## src/rtl/vga_timing_generator_if.sv

```systemverilog
// Raster timing bundle from the VGA timing generator to its consumer.
//   master : drives sync, blank, coordinates, strobes and frame count
//   slave  : samples them (VGA controller, which delays sync/blank to match pixel data)
interface vga_timing_generator_if;
    logic        out_h_sync;
    logic        out_v_sync;
    logic        out_blank_n;
    logic [10:0] out_pixel_x;
    logic [10:0] out_pixel_y;
    logic        out_line_start;
    logic        out_frame_start;
    logic [7:0]  out_frame_count;

    modport master (
        output out_h_sync, out_v_sync, out_blank_n, out_pixel_x, out_pixel_y,
               out_line_start, out_frame_start, out_frame_count
    );

    modport slave (
        input  out_h_sync, out_v_sync, out_blank_n, out_pixel_x, out_pixel_y,
               out_line_start, out_frame_start, out_frame_count
    );
endinterface

```

## src/rtl/vga_timing_generator.sv

```systemverilog
// VGA raster timing generator. Free-running h/v counters walk the raster;
// every output is a registered decode of the counters, so outputs lag the
// counters by exactly one clock.
// Ports:
//   in_vga_clock : pixel clock, all logic on the rising edge
//   in_reset_n   : synchronous active-low reset
//   vga          : timing bundle (sync, blank_n, pixel x/y, line/frame strobes,
//                  frame counter); consumers use pixel x/y bits [9:0] gated by blank_n
module vga_timing_generator #(
    parameter int unsigned H_VISIBLE     = 640,
    parameter int unsigned H_FRONT       = 16,
    parameter int unsigned H_SYNC        = 96,
    parameter int unsigned H_BACK        = 48,
    parameter int unsigned V_VISIBLE     = 480,
    parameter int unsigned V_FRONT       = 10,
    parameter int unsigned V_SYNC        = 2,
    parameter int unsigned V_BACK        = 33,
    parameter bit          H_SYNC_ACTIVE = 1'b0,
    parameter bit          V_SYNC_ACTIVE = 1'b0
) (
    input  logic                    in_vga_clock,
    input  logic                    in_reset_n,
    vga_timing_generator_if.master  vga
);

    localparam int unsigned H_TOTAL = H_VISIBLE + H_FRONT + H_SYNC + H_BACK;
    localparam int unsigned V_TOTAL = V_VISIBLE + V_FRONT + V_SYNC + V_BACK;

    localparam logic [10:0] H_LAST       = 11'(H_TOTAL - 1);
    localparam logic [10:0] V_LAST       = 11'(V_TOTAL - 1);
    localparam logic [10:0] H_VIS        = 11'(H_VISIBLE);
    localparam logic [10:0] V_VIS        = 11'(V_VISIBLE);
    localparam logic [10:0] H_SYNC_FIRST = 11'(H_VISIBLE + H_FRONT);
    localparam logic [10:0] H_SYNC_LAST  = 11'(H_VISIBLE + H_FRONT + H_SYNC - 1);
    localparam logic [10:0] V_SYNC_FIRST = 11'(V_VISIBLE + V_FRONT);
    localparam logic [10:0] V_SYNC_LAST  = 11'(V_VISIBLE + V_FRONT + V_SYNC - 1);

    logic [10:0] h_cnt;
    logic [10:0] v_cnt;
    // Set once the first frame after reset has been announced; the frame
    // counter only advances on frame starts after that one.
    logic        frame_seen;

    logic h_visible;
    logic v_visible;
    logic h_in_sync;
    logic v_in_sync;
    logic at_origin;

    always_comb begin
        h_visible = (h_cnt < H_VIS);
        v_visible = (v_cnt < V_VIS);
        h_in_sync = (h_cnt >= H_SYNC_FIRST) && (h_cnt <= H_SYNC_LAST);
        // Whole lines, including their horizontal blanking, so v_sync edges
        // line up with x = 0.
        v_in_sync = (v_cnt >= V_SYNC_FIRST) && (v_cnt <= V_SYNC_LAST);
        at_origin = (h_cnt == 11'd0) && (v_cnt == 11'd0);
    end

    always_ff @(posedge in_vga_clock) begin
        if (!in_reset_n) begin
            h_cnt               <= 11'd0;
            v_cnt               <= 11'd0;
            frame_seen          <= 1'b0;
            vga.out_h_sync      <= ~H_SYNC_ACTIVE;
            vga.out_v_sync      <= ~V_SYNC_ACTIVE;
            vga.out_blank_n     <= 1'b0;
            vga.out_pixel_x     <= 11'd0;
            vga.out_pixel_y     <= 11'd0;
            vga.out_line_start  <= 1'b0;
            vga.out_frame_start <= 1'b0;
            vga.out_frame_count <= 8'd0;
        end else begin
            if (h_cnt == H_LAST) begin
                h_cnt <= 11'd0;
                v_cnt <= (v_cnt == V_LAST) ? 11'd0 : v_cnt + 11'd1;
            end else begin
                h_cnt <= h_cnt + 11'd1;
            end

            vga.out_h_sync      <= h_in_sync ? H_SYNC_ACTIVE : ~H_SYNC_ACTIVE;
            vga.out_v_sync      <= v_in_sync ? V_SYNC_ACTIVE : ~V_SYNC_ACTIVE;
            vga.out_blank_n     <= h_visible && v_visible;
            vga.out_pixel_x     <= h_cnt;
            vga.out_pixel_y     <= v_cnt;
            vga.out_line_start  <= (h_cnt == 11'd0);
            vga.out_frame_start <= at_origin;

            if (at_origin) begin
                frame_seen <= 1'b1;
                if (frame_seen) begin
                    vga.out_frame_count <= vga.out_frame_count + 8'd1;
                end
            end
        end
    end

endmodule

```

## src/flat_wrapper.sv

```systemverilog
// flat-port wrapper written by rule: the top's interface ports become plain ports
module vga_timing_generator_flat 
#(
    parameter int unsigned H_VISIBLE     = 640,
    parameter int unsigned H_FRONT       = 16,
    parameter int unsigned H_SYNC        = 96,
    parameter int unsigned H_BACK        = 48,
    parameter int unsigned V_VISIBLE     = 480,
    parameter int unsigned V_FRONT       = 10,
    parameter int unsigned V_SYNC        = 2,
    parameter int unsigned V_BACK        = 33,
    parameter bit          H_SYNC_ACTIVE = 1'b0,
    parameter bit          V_SYNC_ACTIVE = 1'b0
)
  (in_vga_clock, in_reset_n, vga_out_h_sync, vga_out_v_sync, vga_out_blank_n, vga_out_pixel_x, vga_out_pixel_y, vga_out_line_start, vga_out_frame_start, vga_out_frame_count);
  vga_timing_generator_if vga_i ();
  input  logic in_vga_clock;
  input  logic in_reset_n;
  output wire logic [$bits(vga_i.out_h_sync)-1:0] vga_out_h_sync;
  output wire logic [$bits(vga_i.out_v_sync)-1:0] vga_out_v_sync;
  output wire logic [$bits(vga_i.out_blank_n)-1:0] vga_out_blank_n;
  output wire logic [$bits(vga_i.out_pixel_x)-1:0] vga_out_pixel_x;
  output wire logic [$bits(vga_i.out_pixel_y)-1:0] vga_out_pixel_y;
  output wire logic [$bits(vga_i.out_line_start)-1:0] vga_out_line_start;
  output wire logic [$bits(vga_i.out_frame_start)-1:0] vga_out_frame_start;
  output wire logic [$bits(vga_i.out_frame_count)-1:0] vga_out_frame_count;
  assign vga_out_h_sync = vga_i.out_h_sync;
  assign vga_out_v_sync = vga_i.out_v_sync;
  assign vga_out_blank_n = vga_i.out_blank_n;
  assign vga_out_pixel_x = vga_i.out_pixel_x;
  assign vga_out_pixel_y = vga_i.out_pixel_y;
  assign vga_out_line_start = vga_i.out_line_start;
  assign vga_out_frame_start = vga_i.out_frame_start;
  assign vga_out_frame_count = vga_i.out_frame_count;
  vga_timing_generator #(.H_VISIBLE(H_VISIBLE), .H_FRONT(H_FRONT), .H_SYNC(H_SYNC), .H_BACK(H_BACK), .V_VISIBLE(V_VISIBLE), .V_FRONT(V_FRONT), .V_SYNC(V_SYNC), .V_BACK(V_BACK), .H_SYNC_ACTIVE(H_SYNC_ACTIVE), .V_SYNC_ACTIVE(V_SYNC_ACTIVE)) u_core (.in_vga_clock(in_vga_clock), .in_reset_n(in_reset_n), .vga(vga_i));
endmodule
```

## config.mk

```make
export PLATFORM = asap7
export DESIGN_NAME = vga_timing_generator_flat
export DESIGN_NICKNAME = d
export VERILOG_FILES = /design/src/rtl/vga_timing_generator_if.sv /design/src/rtl/vga_timing_generator.sv /design/src/flat_wrapper.sv
export SDC_FILE = /design/constraint.sdc
export NUM_CORES = 1
export LEC_CHECK = 0
export BUFFER_PORTS_ARGS = -buffer_cell BUFx2_ASAP7_75t_R
export CAP_MARGIN = 20
export CELL_PAD_IN_SITES_DETAIL_PLACEMENT = 1
export CELL_PAD_IN_SITES_GLOBAL_PLACEMENT = 2
export CORE_MARGIN = 2
export CORE_UTILIZATION = 38
export CORNER = BC
export DETAILED_ROUTE_END_ITERATION = 7
export HOLD_SLACK_MARGIN = 15.0
export PLACE_DENSITY_LB_ADDON = 0.1
export SYNTH_ARGS = -nofsm -noshare
export SYNTH_HDL_FRONTEND = slang
export SYNTH_SLANG_ARGS = --single-unit
```

## constraint.sdc

```tcl
# times in ps, capacitances in fF
create_clock -name in_vga_clock -period 274 [get_ports in_vga_clock]
set_input_delay 27.4 -clock in_vga_clock [delete_from_list [all_inputs] [get_ports in_vga_clock]]
set_output_delay 27.4 -clock in_vga_clock [all_outputs]
set_load 1 [all_outputs]
```

Word-level counts from Yosys, hierarchy flattened:

Cells that the tools add are included.

* register bits: 58
* input port bits: 2
* output and inout bits: 35
* logic and storage cells: 34

* add/sub/neg operators: 3
* order comparisons: 6
* equal/unequal tests: 2
* multiplexer cells: 3
* bitwise gates (word level): 1
* reduce and logical (&&, ||, !) cells: 8

Operator list (count)
* 11-bit by 1-bit adder with 11-bit output (second input constant): 2
* 11-bit by 10-bit equality test with 1-bit output (second input constant): 2
* 11-bit zero test: 2
* 11-bit by 10-bit greater-or-equal comparator with 1-bit output (second input constant): 1
* 11-bit by 9-bit greater-or-equal comparator with 1-bit output (second input constant): 1
* 11-bit by 10-bit less-or-equal comparator with 1-bit output (second input constant): 1
* 11-bit by 9-bit less-or-equal comparator with 1-bit output (second input constant): 1
* 11-bit by 10-bit < comparator with 1-bit output (second input constant): 1
* 11-bit by 9-bit < comparator with 1-bit output (second input constant): 1
* 11-bit 2-to-1 mux: 1
* 8-bit by 1-bit adder with 8-bit output (second input constant): 1
* 1-bit logical AND: 4
* 1-bit 2-to-1 mux: 2
* 2-bit AND reduction: 1
* 2-bit OR reduction: 1
* 1-bit inverter: 1

Logic depth before layout (Yosys ltp):

Gate-level depths: netlist of the first run.

* word-level depth: 3
* gate-level depth with buffers: 8
* depth with buffers taken out: 5

Least setup slack after synthesis of the first run:

Ideal clock, no wire load.

* path type: register to register
* start point: register u_core.h_cnt[2]
* end point: register u_core.v_cnt[5]
* setup time: 13.2 ps
* data arrival time: 203.0 ps
* data required time: 260.8 ps
* slack: 57.9 ps
* stages on the path, launching flop included: 9
* buffers on the path: 4
* period minus slack after synthesis: 216.1 ps
* cell sequence: DFFHQNx1 -> BUFx6f -> OR5x1 -> BUFx3 -> OR5x1 -> BUFx6f -> BUFx12f -> OR4x1 -> AOI22x1

* longest elaborated chain between the ends: 1

Ends and longest elaborated chain
* start: declaration: line vga_timing_generator.sv:38 `logic [10:0] h_cnt;`
* start signal: assignment: line vga_timing_generator.sv:78 `h_cnt <= h_cnt + 11'd1;`
* 11-bit by 10-bit equality test with 1-bit output: line vga_timing_generator.sv:74 `if (h_cnt == H_LAST) begin`
* end signal: assignment: line vga_timing_generator.sv:76 `v_cnt <= (v_cnt == V_LAST) ? 11'd0 : v_cnt + 11'd1;`
* end: declaration: line vga_timing_generator.sv:39 `logic [10:0] v_cnt;`

No other way between the ends.
A chain may end at the register's enable or synchronous reset.

Final worst setup path of the first run:

* start point: register u_core.h_cnt[4]
* end point: register u_core.v_cnt[5]

Same word-level chain as after synthesis.

==> summary.txt, run 1 <==
Critical path
  – Critical Path Source: u_core.h_cnt[4]
  – FF-to-FF End: u_core.v_cnt[5]
  – Reg2reg start: u_core.h_cnt[4]
  – Crit path DAT: 255 ps
  – CP endpoint: u_core.v_cnt[5]
  – Crit-path cells: OR5x1 -> OR5x1 -> BUFx3 -> OR4x1 -> AOI22x1
  – R2r worst-path depth: 5
  – Critical path peak fanout: 18
  – Crit path top cell by count: OR5x1
  – Crit path kind: flop to flop
  – Slack of the worst reg-to-reg path: approximately 51 ps
  – WP data required: between 300 and 400 ps
  – Crit end category: flop
  – CP startpoint kind: flop
  – Max incr delay on CP: approximately 53 ps
  – Slowest CP cell: OR5x1

Global route
  – Remaining Overflow, GRT: 0
  – Largest net degree at the start of global routing: 25
  – Global-route wire length before repair: roughly 1200 microns
  – Gr usage total: 4.65%
  – Vias in the first global route: between 2000 and 2500

Floorplanning
  – Die area: just under 200 sq um
  – IO Pins: 37
  – Core footprint: ~96 sq um
  – Die height: about 14 microns
  – DIE WIDTH: ~14 microns
  – Initial Util: between 30% and 40%
  – Cell row count: 36

Timing
  – Setup WS post-layout: 50.9 ps
  – Minimum clock period after layout: between 200 and 250 ps
  – Clock Skew: 3.84 ps
  – Setup TNS Final: 0 ps
  – Actual slew at the worst max-slew pin: around 120 ps
  – Relative slew slack: 62.1%
  – Tcrit/Tclk final: between 80 and 90%
  – Hold Slack: between 20 and 25 ps
  – Setup violators final: 0
  – Hold Vio Cnt, Final: 0
  – Max frequency: approximately 4500 MHz
  – Slew Viols, Final: 0
  – RSZ-0062 raised after global routing: no

Detailed routing
  – Iteration-0 DRC Markers: approximately 160
  – Final WL: 714 microns
  – DRC viols: 0
  – Routed WL per cell: about 1.8 microns
  – Vias/cell: 6.09
  – Antenna-violating nets left: 0
  – Pre-antenna DRT Iters: 3
  – Vias: roughly 2400

Power and ir drop
  – Clk pwr share: 48.6%
  – Flop pwr share: approximately 45%
  – Maximum VDD drop: around 4600 uV
  – Total power: approximately 720 uW
  – Pwr Density: about 17000 mW/mm^2
  – Pleak: 26.8 nW
  – Combinational share of power: ~6.1%
  – Sw Ratio: ~22%
  – Int Pwr: about 570 uW
  – NetSw: 156 uW

Yosys
  – Synthesis warning total: 1
  – FF+latch count, synth: between 50 and 60
  – Syn nets: 290
  – Mean post-synth cell area: about 0.13 sq um
  – Mapped Area: between 30 and 40 sq um
  – Async SR Flop Fraction: 0%
  – Post-Synthesis Cells: approximately 290
  – Yosys top cell by area: DFFHQNx1
  – Count leader, synth: DFFHQNx1
  – Register area share after synthesis: 45.1%
  – Ys flop type: DFFHQNx1
  – Top post-synthesis cells by count: 58 x DFFHQNx1, 56 x INVx1, 23 x AND3x1
  – Synth top area share: between 40% and 50%
  – Distinct cells, synth: 29
  – Top cells by area, synth: DFFHQNx1 45%, INVx1 6.5%, AND3x1 5.4%, AND2x2 4.4%, NOR2x1 3.3%

Hold path
  – Hold Crit Class: primary input to flop

Placement
  – GP Congestion: 0.529
  – Dpl ws: 57.8 ps
  – DPL Wire Length: between 500 and 600 microns
  – Port-buffer cells: 36

Run status
  – Outcome: finished clean

Clocking
  – CTS tree: built
  – H-tree Lvls: 3
  – Clock-pin slew on the worst setup and hold paths: roughly 24 ps
  – Worst-Skew Late Latency: around 45 ps
  – Setup bufs post-CTS: 0
  – Clock buffer depth: 2
  – Inserted Clock Buffers: 9
  – Clock Root Buffer: BUFx2
  – TritonCTS Sinks: 58

Final layout
  – Area grow syn2layout: 15.9%
  – Nets: roughly 330
  – Final Util: 45.3%
  – Inserted Diodes: 0
  – Fraction of layout cells with a size suffix above 1: approximately 29%

Run
  – MaxCap Viol Count: 0
-- worst min path at each step --
stage | startpoint | to | depth (start not counted)
floorplan | in_reset_n | u_core.vga.out_pixel_y[5] | 2
global placement | u_core.vga.out_frame_count[5] | u_core.vga.out_frame_count[5] | 1
detailed placement | u_core.vga.out_frame_count[5] | u_core.vga.out_frame_count[5] | 1
CTS | in_reset_n | u_core.v_cnt[6] | 3
global route | in_reset_n | u_core.v_cnt[6] | 3
finish | in_reset_n | u_core.v_cnt[6] | 3
-- cell families (layout without fill, tap and decap cells) --
kind of cell | count (synthesis) | count (layout) | share of synthesized area, %
buffers and inverters | 75 | 116 | 11.5
AO/OA/AOI/OAI | 29 | 29 | 10.1
XOR/XNOR | 3 | 3 | 1.28
AND/OR/NAND/NOR | 123 | 123 | 32.1
flip-flops | 58 | 58 | 45.1
-- flip-flops by register name (all words and copies together), names as in the netlist --
name                        flops
u_core.frame_seen               1
u_core.vga.out_frame_start      1
u_core.vga.out_blank_n          1
u_core.vga.out_v_sync           1
u_core.h_cnt                   11
u_core.vga.out_frame_count      8
u_core.vga.out_pixel_x         11
u_core.vga.out_pixel_y         11
u_core.vga.out_line_start       1
u_core.v_cnt                   11
u_core.vga.out_h_sync           1
-- routing by layer --
| metal | wire length [microns] | track usage (%) | vias up |
|---|---|---|---|
| M1 | - | - | 1036 |
| M2 | 301 | 10.1 | 1299 |
| M3 | 350 | 9.26 | 78 |
| M4 | 42 | 1.54 | 31 |
| M5 | 20 | 1.73 | 0 |
| M6 | 0 | 0 | 0 |
| M7 | 0 | 0 | - |
-- cell type report --
cell class	instances	area, sq um
clock buffers	16	2.42
multi-input cells	155	16.3
repair buffers	44	3.31
well taps	72	2.10
inverters	56	2.45
flip-flops and latches	58	16.9
fillers	618	52.5
-- metrics by stage --
step | cells | area [sq um]
2_1_floorplan | 288 | 37.5
3_3_place_gp | 384 | 41.0
3_5_place_dp | 384 | 41.0
4_1_cts | 401 | 43.5
5_1_grt | 401 | 43.5
6_report | 401 | 43.5
-- repair_timing --
action	CTS	global route
hold endpoints to repair	14	0
gates resized for setup	0	0
hold buffers	1	0
-- cell usage in the layout, fill, tap and decap left out, types with 7 or more instances in the layout --
master	count
BUFx3	7
AND4x1	10
OR5x1	10
OR3x1	14
NOR2x1	14
AND3x1	23
DFFHQNx1	58
AND5x1	10
BUFx2	47
AO21x1	10
INVx1	56
AND2x2	19
NAND2x1	9
-- worst max-delay path: cells and delay by family, from the launching register on --
family / cells / cell delay [ps]
buffers and inverters: 1 / 25
AO/OA/AOI/OAI: 1 / 11
flip-flops: 1 / 51
AND/OR/NAND/NOR: 3 / 120
-- power groups by stage --
| stage | sequential, mW | clock, mW | combinational, mW |
|---|---|---|---|
| global placement | 0.342 | 0 | 0.0442 |
| floorplan | 0.339 | 0 | 0.0406 |
| detailed placement | 0.341 | 0 | 0.0442 |
| global route | 0.329 | 0.365 | 0.0468 |
| CTS | 0.328 | 0.354 | 0.0446 |
| finish | 0.328 | 0.351 | 0.0439 |
Note: power is estimated with default switching activity, not from simulation.
==> run 2, diff against run 1 <==
Clock period 274 ps to 230 ps, I/O delays scaled along.
==> summary.txt, run 2 (synthesis gave the netlist of run 1 again) <==
Critical path
  – WP data required: 261 ps
  – Crit-path cells: OR2x2 -> OR5x1 -> BUFx6f -> OR4x1 -> AOI22x1
  – Critical path peak fanout: 14
  – Slowest CP cell: DFFHQNx1
  – Max incr delay on CP: ~57 ps
  – Crit path kind: flop to flop
  – Crit path DAT: 236 ps
  – Crit end category: flop
  – CP startpoint kind: flop

Clocking
  – Worst-Skew Late Latency: around 45 ps
  – TritonCTS Sinks: 58
  – Setup bufs post-CTS: 0
  – Post_cts resized: 0
  – CTS tree: built
  – Inserted Clock Buffers: 9
  – Clock Root Buffer: BUFx2
  – H-tree Lvls: 3
  – Clock buffer depth: 2
  – Hold Buf Count CTS: 1
  – Clock-pin slew on the worst setup and hold paths: roughly 23 ps

Detailed routing
  – Vias: 2567
  – Antenna-violating nets left: 0
  – Vias/cell: approximately 6.2
  – M3 Wirelength: ~380 microns
  – Iteration-0 DRC Markers: 100
  – Final WL: between 700 and 800 microns
  – M2 Wirelength: about 320 microns
  – M4 WL: roughly 40 microns
  – DRC viols: 0
  – Routed WL per cell: about 1.9 microns
  – Pre-antenna DRT Iters: 3

Final layout
  – Sequential Area: 16.9 sq um
  – Fillcell total: 625
  – Most frequent cells in the layout: 58 x DFFHQNx1, 56 x INVx1, 47 x BUFx2
  – Nets: 337
  – Area grow syn2layout: 17.9%
  – Inserted Diodes: 0
  – Area of the multi-input gates: roughly 16 sq um
  – Commonest non-fill, non-tap cell in the layout: DFFHQNx1
  – Fraction of layout cells with a size suffix above 1: between 30% and 40%
  – Final Util: a little under half

Timing
  – Setup TNS Final: 0 ps
  – Slew Viols, Final: 0
  – Clock Skew: 3.81 ps
  – Actual slew at the worst max-slew pin: between 90 and 100 ps
  – Relative slew slack: a little over 70%
  – RSZ-0062 raised after global routing: no
  – Minimum clock period after layout: slightly above 200 ps
  – Hold Vio Cnt, Final: 0
  – Tcrit/Tclk final: around nine tenths
  – Setup violators final: 0
  – Max frequency: 4880 MHz

Placement
  – GP Congestion: ~0.52
  – Port-buffer cells: 36
  – DPL Wire Length: approximately 560 microns

Global route
  – Global-route wire length before repair: 1240 microns
  – Remaining Overflow, GRT: 0
  – Largest net degree at the start of global routing: 43
  – Gr usage total: under 10%
  – Vias in the first global route: roughly 2500

Power and ir drop
  – Pleak: ~28 nW
  – Maximum VDD drop: 6320 uV
  – Total power: around 800 uW
  – Pwr Density: around 18000 mW/mm^2

Floorplanning
  – Die height: approximately 14 microns
  – Core footprint: approximately 96 sq um
  – Cell row count: 36
  – DIE WIDTH: about 14 microns
  – Die area: a little under 200 sq um
  – Initial Util: between 30 and 40%
  – IO Pins: 37

Run status
  – Outcome: finished clean

Run
  – MaxCap Viol Count: 0

Hold path
  – Hold Crit Class: primary input to flop
## run 2: cell count changes in the layout (fill, tap and decap cells not counted)
cell	previous run	this run
INVx3	0	1
BUFx4f	1	2
BUFx6f	0	1
BUFx3	7	17
BUFx12	3	1
## run 2: worst paths after layout
kind                                  from                       endpoint  slack [ps]  cells past startpoint
max reg2reg                u_core.h_cnt[8]                u_core.v_cnt[5]          25                      5
min                             in_reset_n                u_core.v_cnt[0]          25                      4
max                        u_core.h_cnt[8]                u_core.v_cnt[5]          25                      5
min reg2reg  u_core.vga.out_frame_count[5]  u_core.vga.out_frame_count[5]          39                      1
## run 2: final cells by class
type,instances,share of cell area [%]
Tap cell,72,4.74
Sequential cell,58,38.2
Clock inverter,1,0.165
Timing Repair Buffer,55,9.79
Clock buffer,15,4.68
Multi-Input combinational cell,155,36.9
Inverter,56,5.54
## run 2: report_power, final
part / internal, mW / switching, mW
logic: 0.0212 / 0.0322
registers: 0.386 / 0.00533
clock network: 0.224 / 0.149
## run 2: stage by stage
step	hold WS [ps]	cell area, sq um	setup WS, ps	cells
after floorplan	28.0	37.5	13.9	288
after global placement	38.7	42.0	34.9	395
after detailed placement	39.0	42.0	33.3	395
after CTS	24.2	44.3	26.5	412
after global routing	25.6	44.3	19.6	412
final	25.1	44.3	25.1	412
## run 2: routing by layer
layer	up-vias	share of wire (%)	track usage, %
M1	1058	-	-
M6	0	0	0
M2	1386	42	10.7
M7	-	0	0
M4	33	5.2	1.67
M3	90	49	9.86
M5	0	3.0	1.87
## run 2: worst max-delay path, delay by kind of cell (launching register included)
family	cells	cell delay, ps
simple gates	3	97
flops	1	57
buf+inv	1	24
compound gates	1	11
==> run 3, diff against run 2 <==
Settings changed: CORE_UTILIZATION 38 to 34.
Clock period 230 ps to 180 ps, I/O delays scaled along.
==> summary.txt, run 3 (synthesis gave the netlist of run 1 again) <==
Timing
  – Hold Vio Cnt, Final: 0
  – RSZ-0062 raised after global routing: yes
  – Actual slew at the worst max-slew pin: between 50 and 60 ps
  – Slew Viols, Final: 0
  – Hold Slack: approximately 20 ps
  – Relative slew slack: between 80% and 90%
  – Setup WS post-layout: -2.17 ps
  – Setup TNS Final: -3.60 ps
  – Max frequency: about 5500 MHz
  – Tcrit/Tclk final: 101%
  – Minimum clock period after layout: approximately 180 ps
  – Clock Skew: around 3.5 ps
  – Setup violators final: 2

Detailed routing
  – Routed WL per cell: 1.77 microns
  – Final WL: about 800 microns
  – Antenna-violating nets left: 0
  – Vias: ~2600
  – Iteration-0 DRC Markers: 48
  – Vias/cell: around 5.8
  – Pre-antenna DRT Iters: 3
  – DRC viols: 0

Power and ir drop
  – NetSw: between 200 and 250 uW
  – Pleak: around 33 nW
  – Flop pwr share: around 52%
  – Total power: 966 uW
  – Combinational share of power: 8.5%
  – Maximum VDD drop: roughly 5400 uV
  – Sw Ratio: between 20 and 25%
  – Int Pwr: roughly 740 uW
  – Clk pwr share: 39.9%
  – Pwr Density: ~20000 mW/mm^2

Run
  – MaxCap Viol Count: 0

Run status
  – Outcome: complete, but fails checks
  – Violated checks: negative setup slack

Clocking
  – Clock buffer depth: 2
  – Worst-Skew Late Latency: ~45 ps
  – Clock-pin slew on the worst setup and hold paths: around 21 ps
  – Clock Root Buffer: BUFx2
  – H-tree Lvls: 3
  – CTS tree: built
  – Inserted Clock Buffers: 9
  – TritonCTS Sinks: between 50 and 60

Critical path
  – Critical path peak fanout: 15
  – Reg2reg start: u_core.h_cnt[4]
  – Crit end category: flop
  – WP data required: about 210 ps
  – CP startpoint kind: flop
  – Crit path kind: flop to flop
  – Crit path DAT: 215 ps
  – Critical Path Source: u_core.h_cnt[4]
  – R2r worst-path depth: 5

Global route
  – Global-route wire length before repair: 1290 microns
  – Remaining Overflow, GRT: 0
  – Vias in the first global route: 2623
  – Gr usage total: under 10%
  – Largest net degree at the start of global routing: 27

Placement
  – Placed Area: 45.1 sq um
  – GP Congestion: roughly 0.56
  – Dpl ws: around 1.3 ps
  – Port-buffer cells: 36
  – DPL Wire Length: ~600 microns
  – Placed cell count: 429

Final layout
  – Fillcell total: about 680
  – Inserted Diodes: 0
  – Area of the multi-input gates: around 17 sq um
  – Fraction of layout cells with a size suffix above 1: 38.7%
  – Nets: 373
  – Finished Cell Area: roughly 47 sq um
  – Commonest non-fill, non-tap cell in the layout: DFFHQNx1
  – Final Util: between 40% and 50%
  – Sequential Area: around 17 sq um
  – Final Non-Filler Cells: roughly 450
  – Most frequent cells in the layout: 58 x DFFHQNx1, 56 x INVx1, 51 x BUFx3
  – Area grow syn2layout: 26.5%

Floorplanning
  – IO Pins: 37
  – Cell row count: 38
  – Core footprint: approximately 110 sq um
  – DIE WIDTH: 14.5 microns
  – Die height: ~15 microns
  – Die area: between 200 and 250 sq um
  – Initial Util: roughly a third

Hold path
  – Min-delay src: in_reset_n
  – Hold Crit Class: primary input to flop
  – Min-Delay Path Depth: 4
run 3: layout make-up:
type	instances	area share [%]
inverters	56	5.16
repair buffers	91	15.8
well taps	76	4.67
flip-flops and latches	58	35.6
multi-input cells	155	35.2
clock buffers	15	3.50
run 3: worst max-delay path, cell delays in order (launching register included):
cell	delay, ps
DFFHQNx1	40
OR5x1	37
OR5x1	31
BUFx6f	18
OR4x1	29
AOI22x1	11
run 3: final timing paths:
check                                                      to  slack (ps)
worst min register to register  u_core.vga.out_frame_count[5]          40
worst max-delay path                          u_core.v_cnt[5]          -2
worst max register to register                u_core.v_cnt[5]          -2
worst min-delay path                          u_core.v_cnt[4]          20
run 3: power groups by stage:
| stage | Combinational (mW) | Sequential (mW) | Clock [mW] |
|---|---|---|---|
| 3_3_place_gp | 0.0806 | 0.518 | 0 |
| 5_1_grt | 0.0861 | 0.499 | 0.409 |
| 3_5_place_dp | 0.0808 | 0.519 | 0 |
| 4_1_cts | 0.0821 | 0.499 | 0.395 |
| 6_report | 0.0817 | 0.499 | 0.385 |
| 2_1_floorplan | 0.0633 | 0.517 | 0 |
run 3: per-layer routing:
layer	vias up	wire length [microns]	GRT usage [%]
M3	86	356	8.53
M6	0	0	0
M7	-	0	0
M5	0	24	1.93
M2	1369	363	10.9
M4	27	54	2.05
M1	1129	-	-
run 3: what timing repair did:
action                                 in CTS  in global routing
gates cloned                                0                  0
pin swaps                                   0                  0
endpoints found under the hold margin      29                  0
hold buffers                                2                  0
gates resized for setup                     0                  1
setup endpoints to repair                   1                  8
setup buffers                               2                  3
